$ cat src/rtl/comprobador_tabla.sv
// Response analyser: sweeps every input vector into the circuit under test and
// compares the captured outputs against a programmable expected truth table.
module comprobador_tabla #(
  parameter int N_IN   = 3,
  parameter int N_OUT  = 6,
  parameter int SETTLE = 2
) (
  input  logic              i_clk,
  input  logic              i_rst_n,
  input  logic              i_start,
  input  logic              i_exp_we,
  input  logic [N_IN-1:0]   i_exp_addr,
  input  logic [N_OUT-1:0]  i_exp_data,
  output logic [N_IN-1:0]   o_estim,
  input  logic [N_OUT-1:0]  i_resp,
  output logic              o_busy,
  output logic              o_done,
  output logic              o_pass,
  output logic [N_IN:0]     o_err_count,
  output logic              o_first_err_valid,
  output logic [N_IN-1:0]   o_first_err_addr
);

  localparam int              DEPTH       = 1 << N_IN;
  localparam logic [N_IN-1:0] LAST_VEC    = '1;
  localparam logic [3:0]      SETTLE_LAST = 4'(SETTLE - 1);

  typedef enum logic [1:0] {IDLE, DRIVE, SAMPLE, DONE} state_t;

  state_t           r_state;
  logic [N_OUT-1:0] r_table [DEPTH];
  logic [N_IN-1:0]  r_k;
  logic [3:0]       r_settle;

  logic             w_mismatch;
  logic [N_IN:0]    w_err_next;

  assign o_estim    = r_k;
  assign w_mismatch = (i_resp != r_table[r_k]);
  assign w_err_next = o_err_count + (N_IN+1)'(w_mismatch);

  // Writes are only accepted while no run is using the table.
  always_ff @(posedge i_clk or negedge i_rst_n) begin
    if (!i_rst_n) begin
      for (int i = 0; i < DEPTH; i++) begin
        r_table[i] <= '0;
      end
    end else if (i_exp_we && !o_busy) begin
      r_table[i_exp_addr] <= i_exp_data;
    end
  end

  always_ff @(posedge i_clk or negedge i_rst_n) begin
    if (!i_rst_n) begin
      r_state           <= IDLE;
      r_k               <= '0;
      r_settle          <= '0;
      o_busy            <= 1'b0;
      o_done            <= 1'b0;
      o_pass            <= 1'b0;
      o_err_count       <= '0;
      o_first_err_valid <= 1'b0;
      o_first_err_addr  <= '0;
    end else begin
      o_done <= 1'b0;
      case (r_state)
        IDLE: begin
          if (i_start) begin
            r_state           <= DRIVE;
            r_k               <= '0;
            r_settle          <= '0;
            o_busy            <= 1'b1;
            o_pass            <= 1'b0;
            o_err_count       <= '0;
            o_first_err_valid <= 1'b0;
            o_first_err_addr  <= '0;
          end
        end
        DRIVE: begin
          if (r_settle == SETTLE_LAST) begin
            r_settle <= '0;
            r_state  <= SAMPLE;
          end else begin
            r_settle <= r_settle + 4'd1;
          end
        end
        SAMPLE: begin
          o_err_count <= w_err_next;
          if (w_mismatch && !o_first_err_valid) begin
            o_first_err_valid <= 1'b1;
            o_first_err_addr  <= r_k;
          end
          // The verdict uses the count including this final comparison.
          if (r_k == LAST_VEC) begin
            r_state <= DONE;
            r_k     <= '0;
            o_busy  <= 1'b0;
            o_done  <= 1'b1;
            o_pass  <= (w_err_next == '0);
          end else begin
            r_k     <= r_k + 1'b1;
            r_state <= DRIVE;
          end
        end
        DONE: begin
          r_state <= IDLE;
        end
        default: begin
          r_state <= IDLE;
        end
      endcase
    end
  end

endmodule
$ cat config.mk
export PLATFORM = ihp-sg13g2
export DESIGN_NAME = comprobador_tabla
export DESIGN_NICKNAME = d
export VERILOG_FILES = /design/src/rtl/comprobador_tabla.sv
export SDC_FILE = /design/constraint.sdc
export NUM_CORES = 1
export LEC_CHECK = 0
export BUFFER_PORTS_ARGS = -buffer_cell sg13g2_buf_2
export CORE_MARGIN = 30
export CORE_UTILIZATION = 43
export CTS_BUF_LIST = sg13g2_buf_8
export DETAILED_ROUTE_END_ITERATION = 10
export HOLD_SLACK_MARGIN = 0.02
export PLACE_DENSITY_LB_ADDON = 0.05
export SLEW_MARGIN = 10
export SYNTH_ARGS = -nofsm -noshare
export SYNTH_HDL_FRONTEND = slang
export SYNTH_SLANG_ARGS = --single-unit
$ cat constraint.sdc
create_clock -name i_clk -period 2.11 [get_ports i_clk]
set_clock_uncertainty 0.15 [all_clocks]
set_input_delay 0.633 -clock i_clk [delete_from_list [all_inputs] [get_ports i_clk]]
set_output_delay 0.633 -clock i_clk [all_outputs]
set_load 0.01 [all_outputs]
Word-level counts from Yosys, hierarchy flattened. Index checks and enable logic that the tools add are counted.

Flip-flop bits (word level): 68. Word-level logic and storage cells: 78. Input bits: 19. Output and inout bits: 14.

Equal/unequal tests: 10. Bitwise logic cells: 2. $lt $le $gt $ge: 3. Muxes and demuxes: 29. Reduce and logical (&&, ||, !) cells: 14. $add $sub $neg: 3.

Operators with widths (count): $bwmux W48 (1); $bmux W6 S3 (1); $demux W6 S3 (1); $mux W6 (3); $pmux W4 S2 (2); $pmux W3 S2 (2); $mux W3 (3); $ge A4 B4 Y1 const B (2); $mux W4 (2); $ne A2 B2 Y1 const B (4); $not A3 Y4 (2); $pmux W2 S4 (1); $mux W1 (7); $mux W2 (3); $ne A6 B6 Y1 (1); $pmux W1 S2 (3); $reduce_and A2 Y1 (3); $reduce_and A3 Y1 (2); $add A4 B1 Y4 (1); $add A4 B1 Y4 const B (1); $eq A2 B2 Y1 const B (2); $eq A4 B1 Y1 const B (1); $logic_not A4 Y1 (1); $lt A4 B1 Y1 const B (1); other kinds (7) (11).

Depth between registers and ports, before layout. Gate-level depths: netlist of the first run.

Depth in word-level cells: 9. Depth in mapped cells: 9. Gate-level depth less buffers: 7.

Worst setup path after synthesis of the first run. No wires, ideal clock.

Path type: register to register. From: register r_k[0] (netlist: o_estim[0]). To: register o_err_count[0]. Stages on the path, launching flop included: 10. Setup slack: 0.367 ns. Data required time: 1.841 ns. Path buffers: 2. Clock period less this slack: 1.743 ns. Library setup time: 0.119 ns. Data arrival time: 1.474 ns. Path through: dfrbpq_1 buf_16 buf_16 mux2_1 mux4_1 xnor2_1 nand4_1 nor2_2 mux2_1 a21o_1.

Longest elaborated chain between the ends: 7.

RTL lines: start: declaration (line 32) `logic [N_IN-1:0] r_k;`; start signal: assignment (line 101) `r_k <= r_k + 1'b1;`; $not A3 Y4 (implied by the code) (line 39) `assign w_mismatch = (i_resp != r_table[r_k]);`; $bmux W6 S3 (line 39); $mux W6 (implied by the code) (2 in series) (line 39); $ne A6 B6 Y1 (line 39); $add A4 B1 Y4 (line 40) `assign w_err_next = o_err_count + (N_IN+1)'(w_mismatch);`; $pmux W4 S2 (line 66) `case (r_state)`; end signal: assignment (line 88) `o_err_count <= w_err_next;`; end: declaration (line 19) `output logic [N_IN:0] o_err_count,`.

No other way between the ends. The select of a mux whose other input is x is not followed. A chain may end at the register's enable or synchronous reset.

Worst setup path in the final report of the first run. Ends and elaborated chain as after synthesis.

==> results.sh, run 1 <==
export IMPL_min_path_type="flip-flop to flip-flop"
export IMPL_cp_end_kind="flip-flop"
export IMPL_p_int_w=0.00321
export IMPL_p_seq_share_pct=55.3
export IMPL_crit_required_ns=2.07
export IMPL_clock_root_buffer="buf_8"
export IMPL_synthSimpleGateAreaFrac_pct=8.66
export IMPL_rows=31
export IMPL_die_h_um=179
export IMPL_ys_seq_elements=68
export IMPL_final_layout_size_suffix_gt1_share_pct=17.0
export IMPL_h_tree_depth=4
export IMPL_yosysUniqueCellTypes=25
export IMPL_ios=33
export IMPL_p_per_area_nw_per_um2=595
export IMPL_combPwrFrac_pct=21.2
export IMPL_tightest_slew_ns=0.323
export IMPL_rsz0062_at_grt="false"
export IMPL_start_util_pct=43.8
export IMPL_clk_latency_ns=0.23
export IMPL_numCtsBuffers=17
export IMPL_cts_max_path_buffers=2
export IMPL_post_drt_wl_per_cell_um=30.3
export IMPL_gp_congestion=0.490
export IMPL_drv_slew=0
export IMPL_cts_sinks=68
export IMPL_seq_area_um2=3330
export IMPL_syn_area_per_cell_um2=22.9
export IMPL_cp_arrival_ns=1.90
export IMPL_core_area_um2=13800
export IMPL_tap_cells=0
export IMPL_whs_ns=0.140
export IMPL_ant_nets=0
export IMPL_max_freq_ghz=0.514
export IMPL_finalCritPeriodShare_pct=92.2
export IMPL_track_usage_pct=4.79
export IMPL_sw_frac_of_total_pct=22.0
export IMPL_ys_seq_area_share_pct=55.0
export IMPL_synth_nets=284
export IMPL_status="complete, but fails checks"
export IMPL_path_class="flip-flop to flip-flop"
export IMPL_remaining_drc_errors=0
export IMPL_die_w_um=179
export IMPL_synth_xor_area_share_pct=1.44
export IMPL_drt_iter0_drc=76
export IMPL_postCtsSetupBuffers=0
export IMPL_grt_overflow=0
export IMPL_fillers=781
export IMPL_netlist_instances=265
export IMPL_wl_um=10700
export IMPL_syn2layout_area_growth_pct=14.3
export IMPL_post_drt_via_cell_ratio=6.12
export IMPL_antenna_found_initial=0
export IMPL_path_clk_slew_ns=0.03
export IMPL_min_period_ns=1.94
export IMPL_die_area_um2=31900
export IMPL_grt_max_degree=17
export IMPL_synth_comb_area_leader="multiplexers"
export IMPL_final_setup_tns_ns=0
export IMPL_final_nets=362
export IMPL_multi_input_area_um2=2490
export IMPL_finalSetupViolations=0
export IMPL_grt_pass1_vias=2444
export IMPL_critPathMaxFanout=7
export IMPL_violations="max-fanout violations"
export IMPL_drv_fanout=1
export IMPL_dp_hpwl_um=8160
export IMPL_n_antenna_cell=0
export IMPL_post_cts_resized=0
export IMPL_mostFrequentLayoutCells="mux2_1, dfrbpq_1, buf_2, buf_1, inv_1"
export IMPL_worst_slack_ns=0.166
export IMPL_ys_warnings_count=1
export IMPL_irDropWorstVdd_mv=5.11
export IMPL_dr_pass1_iters=4
export IMPL_p_leak_nw=470
export IMPL_layout_commonest_cell="mux2_1"
export IMPL_finalHoldViolCount=0
export IMPL_p_sw_w=0.000908
export IMPL_cap_violations=0
export IMPL_muxShareOfSynthArea_pct=26.0
export IMPL_p_clk_share_pct=23.5
export IMPL_hold_buffers=0
export IMPL_grt_pass1_wl_um=16500
export IMPL_post_place_ws_ns=0.203
export IMPL_synth_area_um2=6060
export IMPL_cts_tree="built"
export IMPL_slew_headroom_pct=87.1
export IMPL_io_buffers=32
export IMPL_vias=2162
export IMPL_synth_compound_area_share_pct=5.03
export IMPL_start_kind="flip-flop"
==> stage by stage <==
| step | cells | power, W | utilization, % | area [um^2] |
|---|---|---|---|---|
| finish | 353 | 0.00412 | 50.1 | 6930 |
| global route | 353 | 0.00431 | 50.1 | 6930 |
| CTS | 353 | 0.00417 | 50.1 | 6930 |
| detailed placement | 324 | 0.00318 | 46.7 | 6460 |
| global placement | 324 | 0.00318 | 46.7 | 6460 |
| floorplan | 265 | 0.00297 | - | 6060 |
==> registers in the layout, summed over array words and instances (netlist names) <==
name / count
r_table: 48
o_err_count: 4
r_settle: 4
o_estim: 3
o_first_err_addr: 3
r_state: 2
o_busy: 1
o_done: 1
o_first_err_valid: 1
o_pass: 1
==> worst paths after layout <==
check,to,depth (start not counted),slack [ns],startpoint
max,o_err_count[0],9,0.17,o_estim[0]
min,o_pass,2,0.14,o_pass
max reg2reg,o_err_count[0],9,0.17,o_estim[0]
min reg2reg,o_pass,2,0.14,o_pass
max in group asynchronous,r_table[19],3,0.85,i_rst_n
min in group asynchronous,r_table[8],1,0.51,i_rst_n
==> layout make-up <==
cell class                      count  area share [%]
Clock buffer                       17            5.79
Timing Repair Buffer               68            8.20
Multi-Input combinational cell    175            36.0
Clock inverter                     12           0.943
Inverter                           13            1.02
Sequential cell                    68            48.1
==> power groups by stage <==
stage          clock [W]  combinational (W)  sequential [W]
2_1_floorplan          0           0.000740         0.00223
3_3_place_gp           0           0.000883         0.00230
3_5_place_dp           0           0.000883         0.00230
4_1_cts         0.000991           0.000889         0.00229
5_1_grt          0.00104           0.000963         0.00231
6_report        0.000970           0.000874         0.00228
==> cells by family (layout without fill, tap and decap cells) <==
logic type	after synthesis	in the layout
mux	78	78
flops	68	68
simple gates	61	61
compound gates	30	30
buf+inv	22	110
xor+xnor	6	6
==> cell usage after synthesis <==
library cell	number	area share [%]
a21o_1	5	1.0
a21oi_1	3	0.45
a21oi_2	1	0.24
a22oi_1	5	0.90
and2_1	5	0.75
buf_1	3	0.36
buf_16	2	1.5
buf_2	1	0.15
buf_4	3	0.72
dfrbpq_1	68	55
inv_1	13	1.2
mux2_1	70	21
mux4_1	8	5.0
nand2_1	18	2.2
nand2b_1	5	0.75
nand3_1	5	0.75
nand4_1	2	0.36
nor2_1	10	1.2
nor2_2	1	0.18
nor2b_1	1	0.15
nor3_1	6	0.90
o21ai_1	16	2.4
or2_1	5	0.75
or4_1	3	0.72
xnor2_1	6	1.4
==> layer usage <==
metal   GRT usage (%)  wire length, um  vias up
Metal3           8.26             5080        0
Metal1              -                -     1177
Metal5              0                0        -
Metal4              0                0        0
Metal2           11.2             5610      985
==> worst max-delay path, stage by stage, from the launching register on <==
cell      delay [ns]
dfrbpq_1        0.27
buf_1           0.23
mux2_1          0.21
mux4_1          0.20
xnor2_1         0.08
nand4_1         0.12
buf_1           0.13
nor2_2          0.15
mux2_1          0.19
a21o_1          0.11
(Power assumes the default switching activity.)
==> run 2, diff against run 1 <==
--- a/config.mk
+++ b/config.mk
@@ -5,6 +5,7 @@
 export SDC_FILE = /design/constraint.sdc
 export NUM_CORES = 1
 export LEC_CHECK = 0
+export ABC_AREA = 1
 export BUFFER_PORTS_ARGS = -buffer_cell sg13g2_buf_2
 export CORE_MARGIN = 30
 export CORE_UTILIZATION = 43
==> results.sh, run 2 <==
export IMPL_sw_frac_of_total_pct=27.5
export IMPL_synth_top_cells_by_count="nand2_1, dfrbpq_1, o21ai_1"
export IMPL_p_clk_share_pct=21.3
export IMPL_rows=31
export IMPL_cpPeakStageDelay_ns=0.26
export IMPL_syn_area_per_cell_um2=14.7
export IMPL_reg2reg_depth=17
export IMPL_slowest_stage="dfrbpq_1"
export IMPL_yosysTopAreaCell="dfrbpq_1"
export IMPL_crit_chain="inv_1, nor2_2, inv_2, nor2b_1, nor2_1, nand2_2, nand2_2, xnor2_1, nor2_2, nand3_1, nand2_1, nand2_2, nand2_2, nand2_2, nor2_1, nand2_1, nand2_1"
export IMPL_synth_flop_cell="dfrbpq_1"
export IMPL_n_antenna_cell=0
export IMPL_p_sw_w=0.00127
export IMPL_regMostFlops="r_table"
export IMPL_worst_slack_ns=0.225
export IMPL_p_seq_share_pct=53.4
export IMPL_violations="max-fanout violations"
export IMPL_post_place_ws_ns=0.157
export IMPL_finalSetupViolations=0
export IMPL_post_drt_via_cell_ratio=5.89
export IMPL_crit_required_ns=2.08
export IMPL_grt_max_degree=17
export IMPL_fillers=862
export IMPL_p_leak_nw=464
export IMPL_synth_top_cells_by_area="dfrbpq_1, nand2_1, o21ai_1"
export IMPL_core_area_um2=14100
export IMPL_ys_warnings_count=1
export IMPL_reg_top3="r_table: 48 flops, o_err_count: 4 flops, r_settle: 4 flops"
export IMPL_top_usage_layer="Metal2"
export IMPL_ys_seq_elements=68
export IMPL_wl_um=12700
export IMPL_r2r_start="o_estim[1]"
export IMPL_crit_start="o_estim[1]"
export IMPL_remaining_drc_errors=0
export IMPL_drt_iter0_drc=153
export IMPL_p_per_area_nw_per_um2=643
export IMPL_h_tree_depth=4
export IMPL_ys_seq_area_share_pct=52.8
export IMPL_finalHoldViolCount=0
export IMPL_yosysUniqueCellTypes=23
export IMPL_p_int_w=0.00334
export IMPL_ff2ff_setup_slack_ns=0.22
export IMPL_ant_nets=0
export IMPL_status="complete, but fails checks"
export IMPL_critPathMaxFanout=6
export IMPL_grt_pass1_vias=3211
export IMPL_grt_overflow=0
export IMPL_path_clk_slew_ns=0.03
export IMPL_hold_buffers=0
export IMPL_grt_pass1_wl_um=20300
export IMPL_max_freq_ghz=0.530
export IMPL_cap_violations=0
export IMPL_cp_arrival_ns=1.85
export IMPL_drv_slew=0
export IMPL_cp_end_kind="flip-flop"
export IMPL_gp_congestion=0.479
export IMPL_io_buffers=32
export IMPL_die_area_um2=32800
export IMPL_total_power_w=0.00461
export IMPL_tap_cells=0
export IMPL_syn2layout_area_growth_pct=13.8
export IMPL_slew_headroom_pct=87.4
export IMPL_track_usage_pct=5.42
export IMPL_start_kind="flip-flop"
export IMPL_globalRoutemetal4Util_pct=0
export IMPL_cts_tree="built"
export IMPL_fin_util_pct=50.8
export IMPL_rr_endpoint="o_pass"
export IMPL_clock_root_buffer="buf_8"
export IMPL_synth_top_area_share_pct=52.8
export IMPL_post_drt_wl_per_cell_um=24.9
export IMPL_tightest_slew_ns=0.315
export IMPL_drv_fanout=1
export IMPL_cp_common_cell="nand2_2"
export IMPL_final_setup_tns_ns=0
export IMPL_cts_max_path_buffers=2
export IMPL_ios=33
export IMPL_dp_hpwl_um=10100
export IMPL_use_metal2_pct=12.4
export IMPL_start_util_pct=44.7
export IMPL_die_w_um=181
export IMPL_final_nets=521
export IMPL_largest_reg_flops=48
export IMPL_min_path_type="flip-flop to flip-flop"
export IMPL_synth_area_um2=6310
export IMPL_layout_commonest_cell="nand2_1"
export IMPL_mostFrequentLayoutCells="nand2_1, dfrbpq_1, inv_1, o21ai_1, buf_2"
export IMPL_final_layout_size_suffix_gt1_share_pct=14.3
export IMPL_finalCritPeriodShare_pct=89.4
export IMPL_numCtsBuffers=17
export IMPL_synth_most_common_cell="nand2_1"
export IMPL_antenna_found_initial=0
export IMPL_min_period_ns=1.89
export IMPL_vias=3015
export IMPL_die_h_um=181
export IMPL_dr_pass1_iters=4
export IMPL_clk_latency_ns=0.23
export IMPL_metal3_usage_pct=9.54
export IMPL_netlist_instances=429
export IMPL_whs_ns=0.136
export IMPL_irDropWorstVdd_mv=14.6
export IMPL_synth_nets=448
export IMPL_combPwrFrac_pct=25.3
export IMPL_path_class="flip-flop to flip-flop"
export IMPL_critPathCapture="o_pass"
export IMPL_cts_sinks=68
==> run 2: timing repair <==
item | 4_1_cts | 5_1_grt
hold endpoints to repair | 0 | 0
setup buffers | 0 | 3
resized for setup | 0 | 2
setup endpoints to repair | 0 | 5
==> run 2: kinds of logic (layout without fill, tap and decap cells) <==
group	after synthesis	after routing	synth area share, %
simple gates	199	199	25.1
compound gates	91	91	13.3
flops	68	68	52.8
buf+inv	66	149	7.63
xor+xnor	5	5	1.15
==> run 2: cell type report <==
type                       count  area [um^2]  area share [%]
sequential                    68         3330            46.5
multi-input combinational    295         2490            34.8
timing repair buffer          68          581            8.10
clock buffer                  17          401            5.59
inverter                      52          299            4.17
clock inverter                12         65.3           0.911
==> run 2: how the worst min path moves through the flow <==
| stage | startpoint | end | slack, ns | depth (start not counted) |
|---|---|---|---|---|
| floorplan | r_table[19] | r_table[19] | 0.12 | 2 |
| finish | o_first_err_addr[0] | o_first_err_addr[0] | 0.14 | 2 |
| detailed placement | r_table[43] | r_table[43] | 0.13 | 2 |
| global placement | o_first_err_addr[1] | o_first_err_addr[1] | 0.13 | 2 |
| global route | r_table[46] | r_table[46] | 0.15 | 2 |
| CTS | r_table[22] | r_table[22] | 0.14 | 2 |
==> run 2: power by group through the flow <==
stage                     combinational [W]  clock, W  sequential, W
after floorplan                    0.000876         0        0.00243
after global placement              0.00114         0        0.00247
after detailed placement            0.00116         0        0.00248
after CTS                           0.00117  0.000999        0.00246
after global routing                0.00134   0.00105        0.00249
final                               0.00117  0.000983        0.00246
==> run 2: worst max-delay path, delay by kind of cell, from the launching register on <==
family | cells | cell delay [ns]
and+or+nand+nor | 14 | 1.06
xor gates and xnor gates | 1 | 0.10
buffers and inverters | 2 | 0.21
DFF | 1 | 0.26
==> run 2: metrics by stage <==
stage,cells,cell area (um^2)
floorplan,429,6310
global placement,480,6680
detailed placement,480,6680
CTS,509,7150
global route,512,7170
finish,512,7170
==> run 2: per-layer routing <==
metal / share of wire [%] / routed length [um]
Metal2: 50 / 6430
Metal4: 0.85 / 108
Metal3: 49 / 6210
Metal5: 0 / 0
